### config.mk
export PLATFORM = asap7
export DESIGN_NAME = route_sequencer
export DESIGN_NICKNAME = d
export VERILOG_FILES = /design/src/rtl/route_pkg.sv /design/src/rtl/route_fifo.sv /design/src/rtl/route_sequencer.sv
export SDC_FILE = /design/constraint.sdc
export NUM_CORES = 1
export LEC_CHECK = 0
export CAP_MARGIN = 20
export CELL_PAD_IN_SITES_DETAIL_PLACEMENT = 0
export CELL_PAD_IN_SITES_GLOBAL_PLACEMENT = 1
export CORE_ASPECT_RATIO = 1.1
export CORE_MARGIN = 1
export CORE_UTILIZATION = 46
export CORNER = TC
export CTS_CLUSTER_DIAMETER = 25
export CTS_CLUSTER_SIZE = 10
export DETAILED_ROUTE_END_ITERATION = 16
export DONT_BUFFER_PORTS = 1
export MAX_ROUTING_LAYER = M5
export PLACE_DENSITY_LB_ADDON = 0.2
export SLEW_MARGIN = 20
export SYNTH_ARGS = -nofsm -noshare
export SYNTH_HDL_FRONTEND = slang
export SYNTH_SLANG_ARGS = --single-unit
export TNS_END_PERCENT = 50
### constraint.sdc
# times in ps, capacitances in fF
create_clock -name clk -period 301 [get_ports clk]
set_input_delay 30.1 -clock clk [delete_from_list [all_inputs] [get_ports clk]]
set_output_delay 30.1 -clock clk [all_outputs]
set_load 1 [all_outputs]
### src/rtl/route_pkg.sv
// Shared types for the route sequencer and its token FIFO.
// Channel count and destination/credit-vector typedefs.
package route_pkg;

    localparam int NUM_CH = 4;

    typedef logic [1:0] dest_t;
    typedef logic [NUM_CH-1:0] ch_vec_t;

endpackage

### src/rtl/route_fifo.sv
// In-order token buffer of destination channels.
// Push is ignored when full, pop is ignored when empty.
module route_fifo
    import route_pkg::*;
#(
    parameter int DEPTH = 4
) (
    input  logic  clk,
    input  logic  rst_n,
    input  logic  push,
    input  logic  pop,
    input  dest_t din,
    output dest_t dout,
    output logic  full,
    output logic  empty
);

    localparam int PW = $clog2(DEPTH);
    localparam int CNTW = $clog2(DEPTH + 1);

    dest_t mem [DEPTH];
    logic [PW-1:0] wr_ptr;
    logic [PW-1:0] rd_ptr;
    logic [CNTW-1:0] count;
    logic do_push;
    logic do_pop;

    assign full = (count == CNTW'(DEPTH));
    assign empty = (count == '0);
    assign do_push = push && !full;
    assign do_pop = pop && !empty;
    assign dout = mem[rd_ptr];

    always_ff @(posedge clk or negedge rst_n) begin
        if (!rst_n) begin
            for (int k = 0; k < DEPTH; k++) begin
                mem[k] <= '0;
            end
        end else if (do_push) begin
            mem[wr_ptr] <= din;
        end
    end

    always_ff @(posedge clk or negedge rst_n) begin
        if (!rst_n) begin
            wr_ptr <= '0;
            rd_ptr <= '0;
            count <= '0;
        end else begin
            if (do_push) begin
                wr_ptr <= wr_ptr + PW'(1);
            end
            if (do_pop) begin
                rd_ptr <= rd_ptr + PW'(1);
            end
            unique case ({do_push, do_pop})
                2'b10: count <= count + CNTW'(1);
                2'b01: count <= count - CNTW'(1);
                default: count <= count;
            endcase
        end
    end

endmodule

### src/rtl/route_sequencer.sv
// Buffers destination tokens and issues them in order as i/s,
// gated by per-channel credits returned by the downstream sinks.
module route_sequencer
    import route_pkg::*;
#(
    parameter int DEPTH = 4,
    parameter int CREDITS = 2
) (
    input  logic       clk,
    input  logic       rst_n,
    input  logic       in_valid,
    output logic       in_ready,
    input  logic [1:0] in_dest,
    input  logic [3:0] credit_ret,
    output logic       i,
    output logic [1:0] s,
    output logic       busy
);

    localparam int CW = $clog2(CREDITS + 1);
    localparam logic [CW-1:0] CMAX = CW'(CREDITS);

    logic [CW-1:0] credit [NUM_CH];
    logic [CW-1:0] credit_nxt [NUM_CH];
    ch_vec_t issue_vec;
    dest_t head;
    logic full;
    logic empty;
    logic issue;
    logic push;

    assign in_ready = !full;
    assign push = in_valid && !full;
    assign issue = !empty && (credit[head] != '0);
    assign busy = !empty || i;

    route_fifo #(
        .DEPTH(DEPTH)
    ) u_fifo (
        .clk  (clk),
        .rst_n(rst_n),
        .push (push),
        .pop  (issue),
        .din  (in_dest),
        .dout (head),
        .full (full),
        .empty(empty)
    );

    always_comb begin
        issue_vec = '0;
        if (issue) begin
            issue_vec[head] = 1'b1;
        end
    end

    // Return and issue together cancel; returns saturate at CMAX.
    always_comb begin
        for (int k = 0; k < NUM_CH; k++) begin
            credit_nxt[k] = credit[k];
            unique case (1'b1)
                (credit_ret[k] && !issue_vec[k] && credit[k] != CMAX):
                    credit_nxt[k] = credit[k] + CW'(1);
                (issue_vec[k] && !credit_ret[k]):
                    credit_nxt[k] = credit[k] - CW'(1);
                default: credit_nxt[k] = credit[k];
            endcase
        end
    end

    always_ff @(posedge clk or negedge rst_n) begin
        if (!rst_n) begin
            for (int k = 0; k < NUM_CH; k++) begin
                credit[k] <= CMAX;
            end
        end else begin
            for (int k = 0; k < NUM_CH; k++) begin
                credit[k] <= credit_nxt[k];
            end
        end
    end

    always_ff @(posedge clk or negedge rst_n) begin
        if (!rst_n) begin
            i <= 1'b0;
            s <= '0;
        end else begin
            i <= issue;
            if (issue) begin
                s <= head;
            end
        end
    end

endmodule

# Yosys cells after proc, flatten, opt, wreduce, memory -nomap -nowiden
# Index checks and enable logic that the tools add are counted.
[word_totals] ff_bits=26 latchBits=0 ram_bits=0 mem_bits_ro=0 inputBits=9 out_inout_bits=5 word_cells=94 memories=0
[op_classes] addsub=12 multipliers=0 n_div=0 n_lt_le_gt_ge=6 n_eq_ne=7 shift=0 muxes=17 n_bitwise=3 n_reduce_logical=36
[ops] op="1-bit logical AND" n=18
[ops] op="2-bit one-hot mux with 2 select lines" n=4
[ops] op="2-bit by 1-bit adder with 2-bit output, second input constant" n=6
[ops] op="2-bit nonzero test" n=6
[ops] op="1-bit logical NOT" n=10
[ops] op="2-bit 2-to-1 mux" n=5
[ops] op="3-bit >= comparator, second input constant" n=3
[ops] op="2-bit inverter with 3-bit output" n=3
[ops] op="2-bit binary-select mux with 2-bit select" n=2
[ops] op="8-bit bitwise mux" n=1
[ops] op="2-bit != test, second input constant" n=4
[ops] op="2-bit by 1-bit subtractor with 2-bit output, second input constant" n=4
[ops] op="3-bit one-hot mux with 2 select lines" n=1
[ops] op="2-bit demux with 2-bit select" n=1
[ops] op="4-bit 2-to-1 mux" n=1
[ops] op="3-bit by 1-bit adder with 3-bit output, second input constant" n=1
[ops] op="3-bit equality test, second input constant" n=1
[ops] op="3-bit logical NOT" n=1
[ops] op="2-bit by 3-bit < comparator with 1-bit output, second input constant" n=1
[ops] op="3-bit by 1-bit < comparator with 1-bit output, second input constant" n=1
[ops] op="3-bit by 1-bit subtractor with 3-bit output, second input constant" n=1
[ops] op="1-bit demux with 2-bit select" n=1
[ops] op="2-bit by 1-bit equality test with 1-bit output, second input constant" n=1
[ops] op="2-bit equality test, second input constant" n=1
[ops] op="3 further kinds" n=3

# Depth between registers and ports, before layout
# Gate-level depths: netlist of the first run.
[logic_depth] depth_word=15 ltp_mapped=8 depth_no_buf=7

# By module
# Synthesis of the first run repeated with hierarchy kept, for this count alone.
[hier_totals] cells_unflattened=178 area_unflattened_um2=23.765
[by_module_without_submodules] module="route_fifo" instances=1 cells_per_inst=91 area_per_inst_um2=12.801 seq_area_each_um2=5.686
[by_module_without_submodules] module="route_sequencer" instances=1 cells_per_inst=87 area_per_inst_um2=10.964 seq_area_each_um2=4.170

# Worst setup path before layout of the first run
# Ideal clock, no wire load.
[synth_timing] path_kind="register to register" startpoint="register u_fifo.rd_ptr[0]" endpoint="register u_fifo.count[2]" setup_ps=28.6 arrival_time_ps=283.1 t_required_ps=272.4 path_slack_ps=-10.7 path_stages_with_launch=9 n_path_buf=1 period_less_slack_ps=311.7 path_cell_list="DFFASRHQNx1 -> BUFx6f -> NAND2x1 -> OA211x2 -> NOR2x1 -> AO211x2 -> AND4x1 -> AO32x1 -> XNOR2x1"
[synth_between] elab_chain_len=13 elab_cells_between_ends=15 cone_classes="eq/ne: 2; mux: 7; bitwise: 2; reduce/logical: 4"
[synth_lines] item="start, declared" line_no="route_fifo.sv:23" text="logic [PW-1:0] rd_ptr;"
[synth_lines] item="start signal, assigned" line_no="route_fifo.sv:54" text="rd_ptr <= rd_ptr + PW'(1);"
[synth_lines] item="2-bit inverter with 3-bit output (implied by the code) *" line_no="route_fifo.sv:32" text="assign dout = mem[rd_ptr];"
[synth_lines] item="2-bit binary-select mux with 2-bit select *" line_no="route_fifo.sv:32"
[synth_lines] item="2-bit 2-to-1 mux (implied by the code) * (2 in a row)" line_no="route_fifo.sv:32"
[synth_lines] item="2-bit inverter with 3-bit output (implied by the code) *" line_no="route_sequencer.sv:34" text="assign issue = !empty && (credit[head] != '0);"
[synth_lines] item="2-bit binary-select mux with 2-bit select *" line_no="route_sequencer.sv:34"
[synth_lines] item="2-bit 2-to-1 mux (implied by the code) * (2 in a row)" line_no="route_sequencer.sv:34"
[synth_lines] item="2-bit nonzero test *" line_no="route_sequencer.sv:34"
[synth_lines] item="1-bit logical AND *" line_no="route_sequencer.sv:34"
[synth_lines] item="1-bit logical AND *" line_no="route_fifo.sv:31" text="assign do_pop = pop && !empty;"
[synth_lines] item="2-bit by 1-bit equality test with 1-bit output or 2-bit equality test (tied branches)" line_no="route_fifo.sv:56" text="unique case ({do_push, do_pop})"
[synth_lines] item="3-bit one-hot mux with 2 select lines or 2-bit nonzero test (tied branches)"
[synth_lines] item="end signal, assigned" line_no="route_fifo.sv:57" text="2'b10: count <= count + CNTW'(1);"
[synth_lines] item="end signal, assigned" line_no="route_fifo.sv:58" text="2'b01: count <= count - CNTW'(1);"
[synth_lines] item="end signal, assigned" line_no="route_fifo.sv:59" text="default: count <= count;"
[synth_lines] item="end, declared" line_no="route_fifo.sv:24" text="logic [CNTW-1:0] count;"
# Every way passes the cells marked *; elsewhere a longest branch is shown, timed or not. The select of a mux whose other input is x is not followed.
# A chain may end at the register's enable or synchronous reset.

# Worst setup path in the final report of the first run
[layout_timing] startpoint="register u_fifo.rd_ptr[0]" endpoint="register credit[4] in the netlist's numbering"
[layout_between] elab_chain_len=15 elab_cells_between_ends=22 cone_classes="order compare: 2; mux: 10; bitwise: 2; reduce/logical: 8"
[layout_lines] item="2-bit inverter with 3-bit output (implied by the code) *" line_no="route_fifo.sv:32"
[layout_lines] item="2-bit binary-select mux with 2-bit select *" line_no="route_fifo.sv:32"
[layout_lines] item="2-bit 2-to-1 mux (implied by the code) * (2 in a row)" line_no="route_fifo.sv:32"
[layout_lines] item="parallel branches: the longest is 6 deep, another holds 2-bit by 3-bit < comparator with 1-bit output"
[layout_lines] item="4-bit 2-to-1 mux *" line_no="route_sequencer.sv:52" text="if (issue) begin"
[layout_lines] item="1-bit logical NOT" line_no="route_sequencer.sv:62" text="(credit_ret[k] && !issue_vec[k] && credit[k] != CMAX):"
[layout_lines] item="1-bit logical AND (2 in a row)" line_no="route_sequencer.sv:62"
[layout_lines] item="2-bit one-hot mux with 2 select lines or 2-bit nonzero test (tied branches)"
[layout_lines] item="end signal, assigned by index" line_no="route_sequencer.sv:78" text="credit[k] <= credit_nxt[k];"
[layout_lines] item="end, declared" line_no="route_sequencer.sv:23" text="logic [CW-1:0] credit [NUM_CH];"
# Every way passes the cells marked *. The select of a mux whose other input is x is not followed.

==> impl_summary.md, run 1 <==
Status
The flow ran to the end, but the final reports show violations. The checks that failed: negative setup slack.

Routing
The number of search-and-repair iterations in the first detailed-routing pass is 3. The wire length on M4 is 19 µm. Across all layers, the routed design uses roughly 1500 vias. The wire length on M2 is between 100 and 150 µm. The number of DRC markers after the initial detailed-route iteration is 34. Using the TritonRoute via totals, the vias-per-cell ratio works out to around 5.7. The count of nets left with antenna violations once routing finished came out at 0. For this run, design rule violations remaining after detail routing come to 0. The routed wirelength normalized by instance count is between 1 and 1.5 µm. Wires add up to ~370 µm. After detailed routing, the M3 layer carries 205 µm of wire.

Pwr
The power density normalized to cell area is ~30000 nW/µm². The share of total power in the clock network is under 10%. The power share of the sequential group is around 30%. The switching power as a share of total power is 37.4%.

The cell internal power dissipation is between 0.4 and 0.5 mW. For this design the static power due to leakage is 16.8 nW. The switching power is just under 0.3 mW. VDD sags by at most roughly 4800 µV. The part of the power in combinational logic is between 60% and 70%.

Global route
The global-route usage over all layers is just under 8%. The total overflow left after global routing is 0. The number of global-route vias before repair is 1425.

The pin count of the biggest net entering global routing is 27. The first global-routing pass estimated a little over 600 µm of wire.

Floorplanning
The area enclosed by the die boundary is roughly 80 µm². The y dimension of the die is around 9 µm. The top-level I/O count is 14. The core region is around 46 µm². In this run the core area contains 26 standard-cell rows.

The floorplan step set the die width to around 8.6 µm. The initial standard-cell utilization of the core is 48.1%.

Synth
In the synthesized netlist, the number of instances is 151. For this run, the register share of the synthesized area comes to between 40 and 50%. For this run, the number of Yosys warnings is 1. The synthesized design contains 26 register bits. The number of different library cells used by synthesis comes to 29.

After synthesis the cells add up to 22.0 µm². The synthesized area per cell is between 0.1 and 0.15 µm².

Setup path
The cell that appears most often on the critical path is OA211x2. The start-to-end type of the worst setup path is reg -> reg. On the worst path, the slowest cell contributes a delay of ~74 ps.

The data required time at the worst endpoint is between 300 and 400 ps. The slowest stage cell on the critical path is DFFASRHQNx1. The startpoint kind of the worst setup timing path is a flip-flop. The worst-path maximum fanout is 5. The arrival time of the worst setup path is ~360 ps. The kind of cell with the highest combined delay on the critical path is compound AO/OA/AOI/OAI gates. The critical path goes through BUFx6f > NAND2x2 > OA211x2 > OA211x2 > OR3x2 > BUFx3 > XOR2x2 > OA21x2. STA classifies the critical path endpoint as a flip-flop.

The critical path buffer and inverter count is 2.

Min path
The worst hold-check path type is in -> reg.

Timing
The share of the clock period used by the worst path is 106%. The number of max-slew violations in the final report is 0. The final count of hold timing violations is 0.

The number of setup violations in the final report is 10. The shortest clock period the worst path allows after layout is 318 ps. Timing would allow up to 3150 MHz. Setup repair after global routing could not meet its margin everywhere. On the final layout, the worst clock skew is around 4.8 ps. The worst slew slack as a fraction of its limit is around 62%.

For the pin with the worst max-slew slack, the measured transition is 121 ps. In the post-route analysis, the smallest setup slack over all paths is -16.6 ps.

Cells and area
Fill cells in the final layout number 253. From synthesis to final layout, the design area changed by 23.3%. The number of nets in the finished design is 215. The cell area after layout is 27.2 µm². The repair_antennas step left the layout with diodes totalling 0. The core utilization of the finished layout is 59.2%. The share of final-layout standard cells stronger than drive strength 1 is 34.6%.

Clocking
CTS saw 26 sinks. In this run, CTS created clock tree buffers numbering 3. The library cell used as clock root buffer is BUFx2.

The deepest level of the CTS H-tree is 1. The worst-case clock buffer depth is 2. TritonCTS built the clock tree. The clock insertion delay at the later pin of the skew report is a little over 50 ps. The clock-pin slew on the worst setup and hold paths is ~43 ps.

Place
The placed cell area is 25.6 µm². The last weighted congestion value of the routability-driven placer is between 0.5 and 0.6. The number of buffers added on ports is 0. Detailed placement finished with a half-perimeter wire length of roughly 290 µm.

Job
The max-cap violation count is 0.
[sequential cells by signal (all words and copies together) (netlist names)]
| name | flops |
|---|---|
| u_fifo.rd_ptr | 2 |
| s | 2 |
| credit | 8 |
| u_fifo.mem | 8 |
| u_fifo.wr_ptr | 2 |
| i | 1 |
| u_fifo.count | 3 |
[metrics by stage]
stage	hold WS [ps]	instances	setup TNS [ps]	worst slack [ps]	total power, mW
after floorplan	3.43	176	-13.7	-7.25	0.639
after global placement	5.19	238	-21.2	-9.85	0.718
after detailed placement	5.39	238	-50.6	-18.4	0.727
after CTS	-12.3	255	-116	-17.8	0.797
after global routing	0.369	257	-185	-23.7	0.827
final	1.86	257	-106	-16.6	0.797
[synthesized netlist by cell type, drive strengths merged]
cell	number	area [µm²]
AND2	7	0.612
AND3	8	0.700
AND4	2	0.219
AO21	12	1.05
AO211	2	0.467
AO221	1	0.146
AO32	1	0.117
AOI21	1	0.117
BUF	2	0.219
DFFASRHQN	26	9.86
INV	17	0.744
NAND2	13	1.20
NAND3	1	0.160
NOR2	14	1.22
NOR3	1	0.160
OA21	7	0.714
OA211	6	0.700
OAI21	1	0.117
OR2	3	0.292
OR3	11	0.962
OR4	1	0.102
TIEHI	1	0.0437
XNOR2	11	1.81
XOR2	2	0.321
[path summary, 6_finish.rpt]
path                                  start   endpoint  slack (ps)  cells past startpoint
max reg2reg                u_fifo.rd_ptr[0]  credit[4]         -17                      8
min reg2reg                       credit[3]  credit[3]          57                      1
max in group asynchronous             rst_n  credit[7]         236                      2
min                           credit_ret[2]  credit[2]           2                      2
max                        u_fifo.rd_ptr[0]  credit[4]         -17                      8
min in group asynchronous             rst_n  credit[2]           6                      2
[per-layer routing]
| metal | GRT usage [%] | part of all wire, % |
|---|---|---|
| M7 | - | 0 |
| M6 | - | 0 |
| M5 | 1.88 | 3.5 |
| M4 | 1.42 | 5.1 |
| M3 | 13.8 | 55 |
| M2 | 11.8 | 36 |
[power groups by stage]
stage	sequential, mW	combinational (mW)	clock (mW)
floorplan	0.237	0.402	0
global placement	0.238	0.480	0
detailed placement	0.239	0.489	0
CTS	0.235	0.509	0.0529
global route	0.240	0.533	0.0546
finish	0.235	0.510	0.0518
[cell usage in the layout (no fill, tap or decap), types with 10 or more instances in the layout]
master       count
TIEHIx1         26
NAND2x1         11
BUFx2           17
BUFx3           12
OR3x1           10
NOR2x1          13
AO21x1          12
INVx1           17
DFFASRHQNx1     26
[timing repair]
item,in CTS,in global routing
pin swaps,8,3
gates cloned,1,0
endpoints found under the hold margin,39,3
endpoints found under the setup margin,8,13
hold buffers,11,2
resized for setup,1,1
setup buffers,1,0
[logic make-up (layout without fill, tap and decap cells)]
logic type / count (synthesis) / in the layout / share of synthesized area [%]
buf+inv: 19 / 48 / 4.37
compound gates: 31 / 31 / 15.5
simple gates: 61 / 61 / 25.5
flops: 26 / 26 / 44.7
xor+xnor: 13 / 13 / 9.66
other cells: 1 / 26 / 0.198
[layout make-up]
type | instances | area [µm²] | share of cell area, %
Multi-Input combinational cell | 105 | 11.3 | 41.6
Sequential cell | 26 | 9.86 | 36.3
Timing Repair Buffer | 27 | 2.22 | 8.15
Tap cell | 52 | 1.52 | 5.58
Tie cell | 26 | 1.14 | 4.18
Inverter | 17 | 0.744 | 2.74
Clock buffer | 4 | 0.394 | 1.45
(Power assumes the default switching activity.)
==> inputs of run 2 (changes only) <==
CORE_MARGIN = unset   (was 1)
CTS_BUF_LIST = BUFx16f_ASAP7_75t_R   (was unset)
==> impl_summary.md, run 2 (synthesized netlist as in run 1, its figures left out) <==
Status
The run finished, with violations left. The checks that failed: negative setup slack.

Setup path
Along the worst path, the maximum fanout reaches 5. The register-to-register setup slack is -17 ps. Walking the worst path, the cells encountered are BUFx6f > NAND2x2 > OA211x2 > OA211x2 > AO211x2 > AND4x1 > AO32x1 > XNOR2x1. The arrival time of the worst setup path is roughly 340 ps. On the critical path the largest part of the delay comes from compound AO/OA/AOI/OAI gates. The endpoint of the most critical register-to-register path is u_fifo.count[2].

The launching point of the worst reg2reg path is u_fifo.rd_ptr[0]. The start-to-end type of the worst setup path is reg -> reg. The delay of the slowest cell on the worst path is 68 ps.

The slowest stage of the critical path belongs to the cell DFFASRHQNx1. The most repeated library cell on the critical path is OA211x2. STA classifies the critical path endpoint as a flip-flop.

The number of buffers and inverters on the critical path is 1. The data required time at the worst endpoint is approximately 320 ps. The startpoint kind of the worst setup timing path is a flip-flop.

The logic depth of the worst register-to-register path is 8.

Floorplanning
In this run the vertical extent of the chip is between 9 and 10 µm. The floorplan step set the die width to between 8 and 9 µm. The floorplan step defined a core boundary enclosing about 46 µm². The number of standard-cell rows in the floorplan is 26. Once the floorplan was initialized, standard cells occupied roughly 48% of the core. The area enclosed by the die boundary is 79.6 µm².

The top-level I/O count is 14.

Clocking
The total CTS buffers is 3. The clock tree from TritonCTS is done. CTS built an H-tree with a depth of 1. For the worst-skew pair, the clock arrives at the later sink with an insertion delay of 39 ps.

The cell sitting at the root of the clock tree is a BUFx16f. The sink count of the clock tree is 26. The number of post-CTS setup repair buffers is 0.

The clock passes through at most 2 buffers. Clock-pin slew was measured on the worst setup and hold paths at roughly 14 ps.

Global route
The global-route usage over all layers is roughly 8%. The most used routing layer is M3. The total overflow left after global routing is 0. The global-route M4 utilization is under 10%. The M2 track demand over resource in global routing is 11.8%.

The number of global-route vias before repair is approximately 1400. For this run, global-route usage on M3 was measured as around 14%. The first-pass GRT wire length is 626 µm. The pin count of the biggest net entering global routing is 27.

Place
Input and output buffers added on the ports amount to 0. Timing analysis after detailed placement gives a worst setup slack of -18.4 ps. The congestion estimate from routability-driven global placement came to around 0.54. Detailed placement ended at an HPWL of approximately 290 µm. The placed cell area is approximately 26 µm².

Cells and area
The repair_antennas step left the layout with diodes totalling 0. The relative area change from synthesis to final layout is 24.1%. In the layout the commonest cells are 26 x DFFASRHQNx1, 26 x TIEHIx1, 17 x INVx1. Cells with a size suffix above 1 make up 32.7% of the layout. The number of nets in the finished design is around 200. With fillers left out, the area of the finished cells amounts to about 27 µm². In the final layout, the registers with the most flip-flops are credit (8), u_fifo.mem (8), u_fifo.count (3).

Timing
The tightest hold path in the finished design has a slack of about 2.3 ps. The number of setup violations in the final report is 7. The share of the clock period used by the worst path is 105%.

The actual transition at the worst max-transition pin is roughly 120 ps. The worst setup skew after layout is between 4 and 5 ps. The shortest clock period the worst path allows after layout is around 320 ps. The final critical-path setup slack is -16.5 ps.

Setup repair after global routing could not meet its margin everywhere. The number of max-slew violations in the final report is 0. The peak clock frequency supported by timing is ~3100 MHz. The worst slew slack as a fraction of its limit is 63.2%. The final count of hold timing violations is 0.

Routing
For this run, design rule violations remaining after detail routing come to 0. The total via count after detailed routing is roughly 1400. The number of DRC markers after the initial detailed-route iteration is 45. After detailed routing, the average wire length per cell comes to ~1.5 µm. The routed design has ~370 µm of wire. The first detailed-routing pass took 3 iterations.

The count of nets left with antenna violations after detail routing is 0. The routed via count divided by cell count is slightly below 6.

Min path
The startpoint identified for the worst hold timing path is credit_ret[2]. Counting instances, the worst hold path has a depth of 1. The path with the worst hold slack has its endpoint at credit[2]. The min-delay analysis places its worst path in the category in -> reg.

Job
Across the run, the number of max-cap violations was 0.
[run 2: per-layer routing]
metal	share of wire (%)	vias up	wire (µm)
M5	2.7	0	10
M1	-	561	-
M6	0	0	0
M7	0	-	0
M3	57	64	213
M2	33	804	122
M4	7.2	10	27
[run 2: worst max-delay path by stage]
| stage | from | endpoint | depth (start not counted) |
|---|---|---|---|
| global route | u_fifo.rd_ptr[0] | credit[4] | 9 |
| detailed placement | u_fifo.rd_ptr[0] | u_fifo.count[2] | 8 |
| CTS | u_fifo.rd_ptr[0] | credit[4] | 8 |
| finish | u_fifo.rd_ptr[0] | u_fifo.count[2] | 8 |
| global placement | u_fifo.rd_ptr[0] | u_fifo.count[2] | 8 |
| floorplan | u_fifo.rd_ptr[0] | u_fifo.count[2] | 8 |
[run 2: worst register-to-register path, stage delays in order (launching register included)]
cell	delay, ps
DFFASRHQNx1	68
BUFx6f	29
NAND2x2	11
OA211x2	38
OA211x2	35
AO211x2	30
AND4x1	35
AO32x1	30
XNOR2x1	23
[run 2: metrics by stage]
stage | util [%] | setup TNS [ps] | cells
after detailed placement | 55.7 | -50.6 | 238
after global routing | 59.7 | -137 | 248
after floorplan | - | -13.7 | 176
after global placement | 55.7 | -21.2 | 238
final | 59.7 | -79.0 | 248
after CTS | 59.0 | -76.2 | 246
[run 2: cell type report]
cell class / count / area, µm²
well taps: 52 / 1.52
multi-input cells: 105 / 11.4
tie cells: 26 / 1.14
inverters: 17 / 0.744
flip-flops and latches: 26 / 9.86
repair buffers: 18 / 1.66
fillers: 255 / 18.5
clock buffers: 3 / 0.962
clock inverters: 1 / 0.0583
[run 2: repair_timing]
action / CTS / global route
hold buffers: 3 / 2
resized for setup: 3 / 3
hold endpoints to repair: 32 / 2
pin swaps: 6 / 9
gates cloned: 1 / 0
setup endpoints to repair: 7 / 12
Power of run 2 is left out: the tool's default activity adds up to more than one toggle a clock period on the data nets, which glitch-free logic cannot reach.
==> inputs of run 3 (changes only) <==
MAX_ROUTING_LAYER = unset   (was M5)
==> impl_summary.md, run 3 (synthesized netlist as in run 1, its figures left out) <==
Place
The number of buffers added on ports is 0. At the end of routability-driven placement, the weighted congestion stood at 0.523. Detailed placement finished with a half-perimeter wire length of 289 µm. Timing analysis after detailed placement gives a worst setup slack of -17.3 ps.

Routing
The first detailed-routing pass ran for 2 iterations. The number of DRC violations after detailed routing is 0. The routed via count divided by cell count is 5.81.

The count of nets left with antenna violations after detail routing is 0. For this block, the via count after detailed routing is around 1400. The total wire length after detailed routing is 371 µm. The routed wirelength normalized by instance count is between 1.5 and 2 µm. For this block, the initial DRC count from the detailed router was 33.

Floorplanning
The y dimension of the die is 9.26 µm. The top-level I/O count is 14. The area enclosed by the die boundary is approximately 80 µm². The width of the die is ~8.6 µm.

The initial utilization of the core area, before any placement, comes to between 40% and 50%. The floorplan has 26 rows. The core region is roughly 46 µm².

Global route
The number of global-route vias before repair is 1391. The first global-routing pass estimated slightly above 600 µm of wire. The total overflow left after global routing is 0.

In the global route stage, overall resource usage came out at about 6%. The pin count of the biggest net entering global routing is 27.

Setup path
In this run the critical register-to-register path is captured at u_fifo.count[2]. Data on the critical path is required at its endpoint by ~320 ps. The start-to-end type of the worst setup path is reg -> reg. The logic depth of the worst register-to-register path is 8. The register-to-register setup slack is -12 ps. The element type at the critical path end is a flip-flop. The most repeated library cell on the critical path is OA211x2. The slowest stage cell on the critical path is DFFASRHQNx1. The critical path goes through BUFx6f > NAND2x1 > OA211x2 > OA211x2 > AO211x2 > AND4x1 > AO32x1 > XNOR2x1.

The launching point of the worst reg2reg path is u_fifo.rd_ptr[0]. On the worst path, the slowest cell contributes a delay of approximately 64 ps. The startpoint kind of the worst setup timing path is a flip-flop. The worst-path maximum fanout is 9. The arrival time of the worst setup path is ~330 ps.

Clocking
TritonCTS built the clock tree. Counting the buffers created by CTS gives 3. The number of post-CTS setup repair buffers is 0. The tree is rooted in a BUFx16f. The sink count of the clock tree is 26.

Counting along the longest clock path gives a buffer depth of 2. After clock tree synthesis, the clock-pin slew on the worst setup and hold paths is 12 ps. The clock insertion delay at the later pin of the skew report is 38 ps.

The deepest level of the CTS H-tree is 1.

Job
The max-cap violation count is 0.

Timing
The final count of hold timing violations is 0. In the post-route analysis, the smallest setup slack over all paths is -11.7 ps. The worst path uses 104% of the clock period. The final-layout setup total negative slack is -40.8 ps. The worst path in the final design needs a cycle of between 300 and 400 ps, including I/O delays and setup. The number of setup violations in the final report is 7. At the pin with the least slew margin, the transition time is around 120 ps. The number of max-slew violations in the final report is 0. Measured against its own limit, the worst slew margin works out to a little over three fifths. The worst setup skew after layout is between 2 and 2.5 ps.

The peak clock frequency supported by timing is about 3200 MHz. Setup repair after global routing could not meet its margin everywhere.

Cells and area
Leaving out fill and tap cells, the most frequent cells in the layout are 26 x DFFASRHQNx1, 26 x TIEHIx1, 17 x INVx1. The fill cell total of the finished layout is approximately 240. The relative area change from synthesis to final layout is 22.8%. The number of antenna diodes in the final layout is 0. The largest registers in the layout are credit (8), u_fifo.mem (8), u_fifo.count (3). Cells with a size suffix above 1 make up 30.8% of the layout. The number of nets in the finished design is between 200 and 250.

Min path
The origin of the worst min-delay path is credit_ret[2]. The worst hold-check path type is in -> reg. The hold-critical path depth is 1. The worst hold path terminates at credit[2].

Status
The checks that failed: negative setup slack. The flow ran to the end, but the final reports show violations.
==> run 3: cell count changes in the layout (fill, tap and decap cells not counted), sizes merged <==
cell,change
BUF,-1
==> run 3: how the worst max path moves through the flow <==
| stage | start | to | slack [ps] | cells past startpoint |
|---|---|---|---|---|
| after detailed placement | u_fifo.rd_ptr[0] | u_fifo.count[2] | -17 | 8 |
| after global placement | u_fifo.rd_ptr[0] | u_fifo.count[2] | -10 | 8 |
| after global routing | u_fifo.rd_ptr[0] | u_fifo.count[2] | -18 | 8 |
| after CTS | u_fifo.rd_ptr[0] | u_fifo.count[2] | -12 | 8 |
| after floorplan | u_fifo.rd_ptr[0] | u_fifo.count[2] | -7 | 8 |
| final | u_fifo.rd_ptr[0] | u_fifo.count[2] | -12 | 8 |
==> run 3: area by class of cell <==
cell class | instances | area [µm²] | area share (%)
clock buffer | 3 | 0.962 | 3.56
clock inverter | 1 | 0.0583 | 0.216
inverter | 17 | 0.744 | 2.75
multi-input combinational | 105 | 11.3 | 41.6
sequential | 26 | 9.86 | 36.4
tap | 52 | 1.52 | 5.60
tie | 26 | 1.14 | 4.20
timing repair buffer | 17 | 1.53 | 5.66
==> run 3: worst max-delay path: cells and delay by family (launching register included) <==
kind	cells	cell delay [ps]
flip-flops	1	64
buffers and inverters	1	28
XOR/XNOR	1	23
AND/OR/NAND/NOR	2	45
AO/OA/AOI/OAI	4	134
==> run 3: repair_timing <==
action	4_1_cts	5_1_grt
resized for setup	2	0
endpoints found under the setup margin	5	8
pin swaps	2	1
hold endpoints to repair	32	2
hold buffers	3	2
==> run 3: through the flow <==
stage / util (%) / hold slack (ps) / cell area (µm²) / std cells
finish: 59.0 / 4.63 / 27.1 / 247
global route: 59.0 / 4.16 / 27.1 / 247
detailed placement: 55.7 / 5.27 / 25.6 / 238
CTS: 58.7 / 0.149 / 26.9 / 245
global placement: 55.7 / 5.14 / 25.6 / 238
floorplan: - / 3.43 / 23.2 / 176
==> run 3: metal layers <==
layer / global-route usage [%] / share of wire [%] / wire length (µm) / vias to the layer above
M5: 1.83 / 3.8 / 14 / 0
M1: - / - / - / 559
M4: 1.77 / 6.5 / 24 / 13
M6: 0 / 0 / 0 / 0
M7: 0 / 0 / 0 / -
M2: 11.9 / 36 / 132 / 805
M3: 13.4 / 54 / 200 / 58
Power of run 3 is left out for the same reason.
